==> src/rtl/fetch_ctrl_if.sv <==
// =============================================================================
//  fetch_ctrl_if : pipeline-side hazard/redirect bundle for fetch_ctrl
//  Revision      : 1.0  initial release
// =============================================================================
`default_nettype none

interface fetch_ctrl_if #(
   parameter int DATA_WIDTH = 32,
   parameter int CNT_WIDTH  = 16
);
   logic [4:0]            id_rs1_i;
   logic [4:0]            id_rs2_i;
   logic [4:0]            ex_rd_i;
   logic                  ex_mem_read_i;
   logic                  ex_br_taken_i;
   logic [DATA_WIDTH-1:0] ex_br_target_i;
   logic                  imem_ready_i;
   logic                  clr_cnt_i;
   logic [1:0]            pc_stall_o;
   logic                  pc_sel_o;
   logic [DATA_WIDTH-1:0] pc_imm_o;
   logic                  ifid_stall_o;
   logic                  ifid_flush_o;
   logic                  idex_flush_o;
   logic                  pend_o;
   logic [CNT_WIDTH-1:0]  stall_cnt_o;
   logic [CNT_WIDTH-1:0]  redir_cnt_o;

   modport master (
      output id_rs1_i, id_rs2_i, ex_rd_i, ex_mem_read_i, ex_br_taken_i,
             ex_br_target_i, imem_ready_i, clr_cnt_i,
      input  pc_stall_o, pc_sel_o, pc_imm_o, ifid_stall_o, ifid_flush_o,
             idex_flush_o, pend_o, stall_cnt_o, redir_cnt_o
   );

   modport slave (
      input  id_rs1_i, id_rs2_i, ex_rd_i, ex_mem_read_i, ex_br_taken_i,
             ex_br_target_i, imem_ready_i, clr_cnt_i,
      output pc_stall_o, pc_sel_o, pc_imm_o, ifid_stall_o, ifid_flush_o,
             idex_flush_o, pend_o, stall_cnt_o, redir_cnt_o
   );
endinterface

`default_nettype wire

==> src/rtl/fetch_ctrl.sv <==
// =============================================================================
//  fetch_ctrl : PC/pipeline-register control for load-use stalls and redirects
//  Revision   : 1.0  initial release
// =============================================================================
`default_nettype none

module fetch_ctrl #(
   parameter int DATA_WIDTH = 32,
   parameter int CNT_WIDTH  = 16
) (
   input  wire           clk_i,
   input  wire           rst_i,
   fetch_ctrl_if.slave   bus
);
   typedef enum logic [0:0] {RUN = 1'b0, PEND = 1'b1} state_t;

   state_t                state;
   state_t                next_state;
   logic [DATA_WIDTH-1:0] tgt_q;
   logic                  load_tgt;
   logic [CNT_WIDTH-1:0]  stall_cnt_q;
   logic [CNT_WIDTH-1:0]  redir_cnt_q;
   logic                  load_use;
   logic [1:0]            pc_stall;
   logic                  pc_sel;
   logic [DATA_WIDTH-1:0] pc_imm;
   logic                  ifid_stall;
   logic                  ifid_flush;
   logic                  idex_flush;

   assign load_use = bus.ex_mem_read_i && (bus.ex_rd_i != 5'd0) &&
                     ((bus.ex_rd_i == bus.id_rs1_i) || (bus.ex_rd_i == bus.id_rs2_i));

   always_comb begin
      pc_stall   = 2'b00;
      pc_sel     = 1'b0;
      pc_imm     = tgt_q;
      ifid_stall = 1'b0;
      ifid_flush = 1'b0;
      idex_flush = 1'b0;
      load_tgt   = 1'b0;
      next_state = state;
      if (rst_i) begin
         ifid_flush = 1'b1;
         idex_flush = 1'b1;
         next_state = RUN;
      end else begin
         case (state)
            RUN: begin
               if (bus.ex_br_taken_i) begin
                  ifid_flush = 1'b1;
                  idex_flush = 1'b1;
                  if (bus.imem_ready_i) begin
                     pc_sel = 1'b1;
                     pc_imm = bus.ex_br_target_i;
                  end else begin
                     // imem busy: remember the target and replay it once fetch is ready
                     pc_stall   = 2'b01;
                     load_tgt   = 1'b1;
                     next_state = PEND;
                  end
               end else if (load_use) begin
                  pc_stall   = 2'b01;
                  ifid_stall = 1'b1;
                  idex_flush = 1'b1;
               end else if (!bus.imem_ready_i) begin
                  pc_stall   = 2'b01;
                  ifid_flush = 1'b1;
               end
            end
            PEND: begin
               // ID/EX only hold bubbles here, so branch and hazard inputs are ignored
               ifid_flush = 1'b1;
               idex_flush = 1'b1;
               if (bus.imem_ready_i) begin
                  pc_sel     = 1'b1;
                  next_state = RUN;
               end else begin
                  pc_stall = 2'b01;
               end
            end
            default: next_state = RUN;
         endcase
      end
   end

   always_ff @(posedge clk_i) begin
      if (rst_i) begin
         state       <= RUN;
         tgt_q       <= '0;
         stall_cnt_q <= '0;
         redir_cnt_q <= '0;
      end else begin
         state <= next_state;
         if (load_tgt) begin
            tgt_q <= bus.ex_br_target_i;
         end
         if (bus.clr_cnt_i) begin
            stall_cnt_q <= '0;
            redir_cnt_q <= '0;
         end else begin
            if ((pc_stall == 2'b01) && (stall_cnt_q != {CNT_WIDTH{1'b1}})) begin
               stall_cnt_q <= stall_cnt_q + 1'b1;
            end
            if (pc_sel && (redir_cnt_q != {CNT_WIDTH{1'b1}})) begin
               redir_cnt_q <= redir_cnt_q + 1'b1;
            end
         end
      end
   end

   assign bus.pc_stall_o   = pc_stall;
   assign bus.pc_sel_o     = pc_sel;
   assign bus.pc_imm_o     = pc_imm;
   assign bus.ifid_stall_o = ifid_stall;
   assign bus.ifid_flush_o = ifid_flush;
   assign bus.idex_flush_o = idex_flush;
   assign bus.pend_o       = (state == PEND) && !rst_i;
   assign bus.stall_cnt_o  = stall_cnt_q;
   assign bus.redir_cnt_o  = redir_cnt_q;
endmodule

`default_nettype wire
==> src/flat_wrapper.sv <==
// flat-port wrapper written by rule: the top's interface ports become plain ports
module fetch_ctrl_flat 
#(
   parameter int DATA_WIDTH = 32,
   parameter int CNT_WIDTH  = 16
)
  (clk_i, rst_i, bus_id_rs1_i, bus_id_rs2_i, bus_ex_rd_i, bus_ex_mem_read_i, bus_ex_br_taken_i, bus_ex_br_target_i, bus_imem_ready_i, bus_clr_cnt_i, bus_pc_stall_o, bus_pc_sel_o, bus_pc_imm_o, bus_ifid_stall_o, bus_ifid_flush_o, bus_idex_flush_o, bus_pend_o, bus_stall_cnt_o, bus_redir_cnt_o);
  fetch_ctrl_if #(.DATA_WIDTH(DATA_WIDTH), .CNT_WIDTH(CNT_WIDTH)) bus_i ();
  input  wire clk_i;
  input  wire rst_i;
  input wire logic [$bits(bus_i.id_rs1_i)-1:0] bus_id_rs1_i;
  input wire logic [$bits(bus_i.id_rs2_i)-1:0] bus_id_rs2_i;
  input wire logic [$bits(bus_i.ex_rd_i)-1:0] bus_ex_rd_i;
  input wire logic [$bits(bus_i.ex_mem_read_i)-1:0] bus_ex_mem_read_i;
  input wire logic [$bits(bus_i.ex_br_taken_i)-1:0] bus_ex_br_taken_i;
  input wire logic [$bits(bus_i.ex_br_target_i)-1:0] bus_ex_br_target_i;
  input wire logic [$bits(bus_i.imem_ready_i)-1:0] bus_imem_ready_i;
  input wire logic [$bits(bus_i.clr_cnt_i)-1:0] bus_clr_cnt_i;
  output wire logic [$bits(bus_i.pc_stall_o)-1:0] bus_pc_stall_o;
  output wire logic [$bits(bus_i.pc_sel_o)-1:0] bus_pc_sel_o;
  output wire logic [$bits(bus_i.pc_imm_o)-1:0] bus_pc_imm_o;
  output wire logic [$bits(bus_i.ifid_stall_o)-1:0] bus_ifid_stall_o;
  output wire logic [$bits(bus_i.ifid_flush_o)-1:0] bus_ifid_flush_o;
  output wire logic [$bits(bus_i.idex_flush_o)-1:0] bus_idex_flush_o;
  output wire logic [$bits(bus_i.pend_o)-1:0] bus_pend_o;
  output wire logic [$bits(bus_i.stall_cnt_o)-1:0] bus_stall_cnt_o;
  output wire logic [$bits(bus_i.redir_cnt_o)-1:0] bus_redir_cnt_o;
  assign bus_i.id_rs1_i = bus_id_rs1_i;
  assign bus_i.id_rs2_i = bus_id_rs2_i;
  assign bus_i.ex_rd_i = bus_ex_rd_i;
  assign bus_i.ex_mem_read_i = bus_ex_mem_read_i;
  assign bus_i.ex_br_taken_i = bus_ex_br_taken_i;
  assign bus_i.ex_br_target_i = bus_ex_br_target_i;
  assign bus_i.imem_ready_i = bus_imem_ready_i;
  assign bus_i.clr_cnt_i = bus_clr_cnt_i;
  assign bus_pc_stall_o = bus_i.pc_stall_o;
  assign bus_pc_sel_o = bus_i.pc_sel_o;
  assign bus_pc_imm_o = bus_i.pc_imm_o;
  assign bus_ifid_stall_o = bus_i.ifid_stall_o;
  assign bus_ifid_flush_o = bus_i.ifid_flush_o;
  assign bus_idex_flush_o = bus_i.idex_flush_o;
  assign bus_pend_o = bus_i.pend_o;
  assign bus_stall_cnt_o = bus_i.stall_cnt_o;
  assign bus_redir_cnt_o = bus_i.redir_cnt_o;
  fetch_ctrl #(.DATA_WIDTH(DATA_WIDTH), .CNT_WIDTH(CNT_WIDTH)) u_core (.clk_i(clk_i), .rst_i(rst_i), .bus(bus_i));
endmodule
==> config.mk <==
export PLATFORM = asap7
export DESIGN_NAME = fetch_ctrl_flat
export DESIGN_NICKNAME = d
export VERILOG_FILES = /design/src/rtl/fetch_ctrl_if.sv /design/src/rtl/fetch_ctrl.sv /design/src/flat_wrapper.sv
export SDC_FILE = /design/constraint.sdc
export NUM_CORES = 1
export LEC_CHECK = 0
export BUFFER_PORTS_ARGS = -buffer_cell BUFx2_ASAP7_75t_R
export CELL_PAD_IN_SITES_DETAIL_PLACEMENT = 0
export CELL_PAD_IN_SITES_GLOBAL_PLACEMENT = 2
export CORE_ASPECT_RATIO = 1.4
export CORE_MARGIN = 0.5
export CORE_UTILIZATION = 34
export CORNER = WC
export DETAILED_ROUTE_END_ITERATION = 10
export GPL_ROUTABILITY_DRIVEN = 0
export GPL_TIMING_DRIVEN = 0
export MAX_ROUTING_LAYER = M5
export PLACE_DENSITY_LB_ADDON = 0.25
export SKIP_LAST_GASP = 1
export SLEW_MARGIN = 20
export SYNTH_ARGS = -nofsm -noshare
export SYNTH_HDL_FRONTEND = slang
export SYNTH_SLANG_ARGS = --single-unit
==> constraint.sdc <==
# times in ps, capacitances in fF
create_clock -name clk_i -period 1380 [get_ports clk_i]
set_input_delay 207 -clock clk_i [delete_from_list [all_inputs] [get_ports clk_i]]
set_output_delay 207 -clock clk_i [all_outputs]
set_load 1 [all_outputs]
# [Word-level counts from Yosys, hierarchy flattened]
# Index checks and enable logic that the tools add are counted.
# Widths: inputs -> output; s select.
[word_totals] latchBits=0 mem_bits_rw=0 out_inout_bits=71 n_memories=0 rom_bits=0 register_bits=65 input_bits=53 wordCells=50
[op_classes] add_sub_neg=2 n_reduce_logical=9 eq_ne=5 magnitude_cmp=0 div_mod_pow=0 shift=0 mul=0 bitwise=1 n_mux=29
[op_table] cell="$mux 32" count=4
[op_table] cell="$add 16x1->16 const B" count=2
[op_table] cell="$ne 16x16->1 const B" count=2
[op_table] cell="$mux 1" count=18
[op_table] cell="$eq 5x5->1" count=2
[op_table] cell="$pmux 1 s2" count=4
[op_table] cell="$logic_and 1x1->1" count=5
[op_table] cell="$reduce_bool 5->1" count=1
[op_table] cell="$mux 2" count=2
[op_table] cell="$pmux 2 s2" count=1
[op_table] cell="$eq 2x1->1 const B" count=1
[op_table] cell="$reduce_or 2->1" count=1
[op_table] cell="$logic_not 1->1" count=1
[op_table] cell="$logic_or 1x1->1" count=1
[op_table] cell="$not 1->1" count=1

# [Longest topological paths before layout]
[logic_depth] depth_word=9 ltp_mapped=9 mapped_depth_nobuf=6

# [Least setup slack after synthesis]
# OpenSTA, ideal clock, no wires.
[synth_path] path_kind="input port to output port" startpoint="input port rst_i" endpoint="output port bus_pc_imm_o[10]" stages=6 path_slack_ps=700.1 arrival_time_ps=472.9 path_cell_list="BUFx2 OR4x1 BUFx2 BUFx2 NAND2x1 OA21x2"
[synth_via] elab_chain_len=1
[synth_rtl] element="from (decl)" line="flat_wrapper.sv:10" source="input wire rst_i;"
[synth_rtl] element="$mux 32" line="fetch_ctrl.sv:43" source="if (rst_i) begin"
[synth_rtl] element="to (decl)" line="flat_wrapper.sv:21" source="output wire logic [$bits(bus_i.pc_imm_o)-1:0] bus_pc_imm_o;"
# No other way between the ends.

# [Final worst setup path]
# Ends and elaborated chain as after synthesis.

==> impl_results.md <==
* Syn_area_per_cell at 0.1172 µm²
* Max Slew Vio Count at 0
* Drt wl/cell at about 1.6 µm
* Crit path max fanout at 10
* PortBufs at 122
* Maximum clock rate at approximately 1.3 GHz
* Setup Viol. Count Final at 0
* P_leak at 911.5 nW
* # rows at 53
* Hold crit path type: flip-flop to flip-flop
* Worst Tran Pin Value at 111.8 ps
* Final TNS setup at 0 ps
* Max IR drop VDD at 751.4 µV
* Yosys reg bits at 65
* Final WL at ~1100 µm
* Final period util at 56.09%
* WP data arrival at ~570 ps
* Syn Inst Count at 433
* Overflow after GRT at 0
* Post-CTS setup buffers at 0
* Io pins at between 100 and 150
* Antenna Cells at 0
* Via density at around 5.8
* DP Area at 62.72 µm²
* Post-cts resize count at 0
* CP max-delay cell: BUFx2
* Worst reg2reg path depth at 7
* Hold Crit Depth at 1
* Syn_nets at 486
* Register area share after synthesis at 37.36%
* FFs w/ async S/R, synth at 0%
* Vias in the first global route at 4,075
* Gate power share at approximately 15%
* Internal power at 0.08120 mW
* Root Driver: BUFx4
* CTS Hold Buffers Added at 0
* CP dominant cell by count: BUFx2
* Reg clk slew, reported paths at about 32 ps
* Die Y at 15.45 µm
* Worst clock skew at a little under 7 ps
* Share of layout cells above drive strength 1 at 46.23%
* YS warnings at 1
* CP Capture Type: primary output
* Cell Chain, Critical Path: BUFx2 > BUFx2 > OR4x1 > BUFx2 > BUFx2 > NAND2x1 > OA21x2 > BUFx2
* Rel. slew slack at 65.07%
* DRC at 0
* Reg-to-reg endpoint: u_core.bus.stall_cnt_o[8]
* Fin nets at 619
* Pwr Density at roughly 1600 nW/µm²
* Final std cells w/o fill at between 600 and 700
* Part of the power in registers at around 44%
* P_sw at roughly 0.024 mW
* First-pass GRT wire length at 1764 µm
* Max Cap Viol at 0
* Die ar. at 175.0 µm²
* WP data required at between 1000 and 1500 ps
* Sw Share at approximately 22%
* Post-Syn Area at 50.74 µm²
* DP HPWL at 846.3 µm
* Clock latency on the worst-skew pair at 91 ps
* Total CTS buffers at 9
* Area grow syn2layout at 28.48%
* Core ar. at 146.8 µm²
* CTS tree: built
* Clock Power Share at 40.9%
* R2r setup slk at 827 ps
* H-Tree Depth at 3
* WHS Endpoint: u_core.bus.stall_cnt_o[15]
* Worst hold start: u_core.bus.stall_cnt_o[15]
* TritonCTS Sinks at 65
* Synth cell types at 25
* RSZ-0062 raised after global routing: no
* Clock Path Buffers at 2
* Outcome: completed
* Critical path class: primary input to primary output
* Largest net degree at the start of global routing at 12
* Max incr delay on CP at 69 ps
* Worst Setup Start Kind: primary input
* Die X at roughly 11 µm
* Gr usage total at between 10% and 20%
* Final instance area at around 65 µm²
* Final hold violation count at 0
* Placed instance count at 661
* Initial core utilization at 34.56%
* Initial DRC count at 65
* Routed vias at 3,916
* DRT Pass-1 Iters at 4
* Worst r2r src: u_core.bus.stall_cnt_o[3]
* Top_reg_cell synth: DFFHQNx1
* Post-layout minimum cycle time at 774.0 ps
* Hold slack at 86.15 ps
* Post-DRT Antenna Nets at 0
[cells in the mapped netlist, types with 7 or more instances]
| library cell | n | area, µm² |
|---|---|---|
| OA211x2 | 17 | 1.983 |
| OR3x1 | 45 | 3.937 |
| OR4x1 | 8 | 0.8165 |
| BUFx2 | 36 | 2.624 |
| OAI21x1 | 16 | 1.866 |
| NOR2x1 | 7 | 0.6124 |
| AO21x1 | 34 | 2.974 |
| DFFHQNx1 | 65 | 18.95 |
| INVx1 | 70 | 3.062 |
| OR2x2 | 10 | 0.8748 |
| XNOR2x2 | 15 | 2.406 |
| OA21x2 | 36 | 3.674 |
| AND3x1 | 11 | 0.9623 |
| NAND2x1 | 39 | 3.412 |
[worst max-delay path: cells and delay by family]
family          cells  cell delay [ps]
buf+inv             5              226
simple gates        2               94
compound gates      1               36
[stage by stage]
step	util (%)	worst slack [ps]	power [mW]
finish	44.40	606.0	0.1059
global route	44.40	585.7	0.1093
CTS	44.40	601.0	0.1071
detailed placement	42.72	602.3	0.06443
global placement	42.72	605.0	0.06442
floorplan	-	700.1	0.05830
[logic make-up (layout without fill, tap and decap cells)]
kind of cell,count (synthesis),after routing,synth area share (%)
compound gates,105,105,21.15
buf+inv,109,247,11.84
simple gates,138,138,24.83
other cells,1,1,0.08621
flops,65,65,37.36
xor+xnor,15,15,4.741
[state kept, by name, summed over array words and instances, names as in the netlist]
signal,count
u_core.tgt_q,32
u_core.bus.redir_cnt_o,16
u_core.bus.stall_cnt_o,16
u_core.state,1
[worst max-delay path by stage]
stage / startpoint / cells after the start / end / slack, ps
3_5_place_dp: rst_i / 8 / bus_pc_imm_o[10] / 602
5_1_grt: rst_i / 8 / bus_pc_imm_o[10] / 586
6_report: rst_i / 8 / bus_pc_imm_o[10] / 606
2_1_floorplan: rst_i / 6 / bus_pc_imm_o[10] / 700
4_1_cts: rst_i / 8 / bus_pc_imm_o[10] / 601
3_3_place_gp: rst_i / 8 / bus_pc_imm_o[8] / 605
[cell type report]
cell class                 instances  area, µm²
fill                             845      81.63
multi-input combinational        258      25.73
sequential                        65      18.95
timing repair buffer             122      8.894
tap                              106      3.091
inverter                          70      3.062
buffer                            39      2.945
clock buffer                      15      2.391
clock inverter                     1    0.07290
tie                                1    0.04374
[placed cells by master, fill, tap and decap left out, types with 2 or more instances in the layout]
master / count
BUFx24: 2
INVx1: 70
BUFx3: 2
AO21x1: 34
BUFx10: 2
OR2x2: 10
DFFHQNx1: 65
OR2x4: 3
OAI21x1: 16
OR5x1: 4
NOR2x1: 7
NAND2x1: 39
OR4x1: 8
OA211x2: 17
AOI21x1: 2
XNOR2x2: 15
OA21x2: 36
AND5x1: 3
BUFx4: 9
BUFx2: 159
AND2x2: 5
AND3x1: 11
OR3x1: 45
[power by group through the flow]
| stage | clock [mW] | sequential, mW | combinational [mW] |
|---|---|---|---|
| global route | 0.0458 | 0.0465 | 0.0170 |
| CTS | 0.0443 | 0.0465 | 0.0163 |
| detailed placement | 0 | 0.0482 | 0.0162 |
| finish | 0.0433 | 0.0465 | 0.0161 |
| global placement | 0 | 0.0482 | 0.0162 |
| floorplan | 0 | 0.0481 | 0.0102 |
[layer usage]
metal	routed length [µm]	track usage [%]	vias up
M1	-	-	1677
M2	423	16.19	1986
M3	533	15.75	175
M4	73	2.335	78
M5	65	3.843	0
M6	0	-	0
M7	0	-	-
No activity file was read; power rests on OpenSTA's default activity.
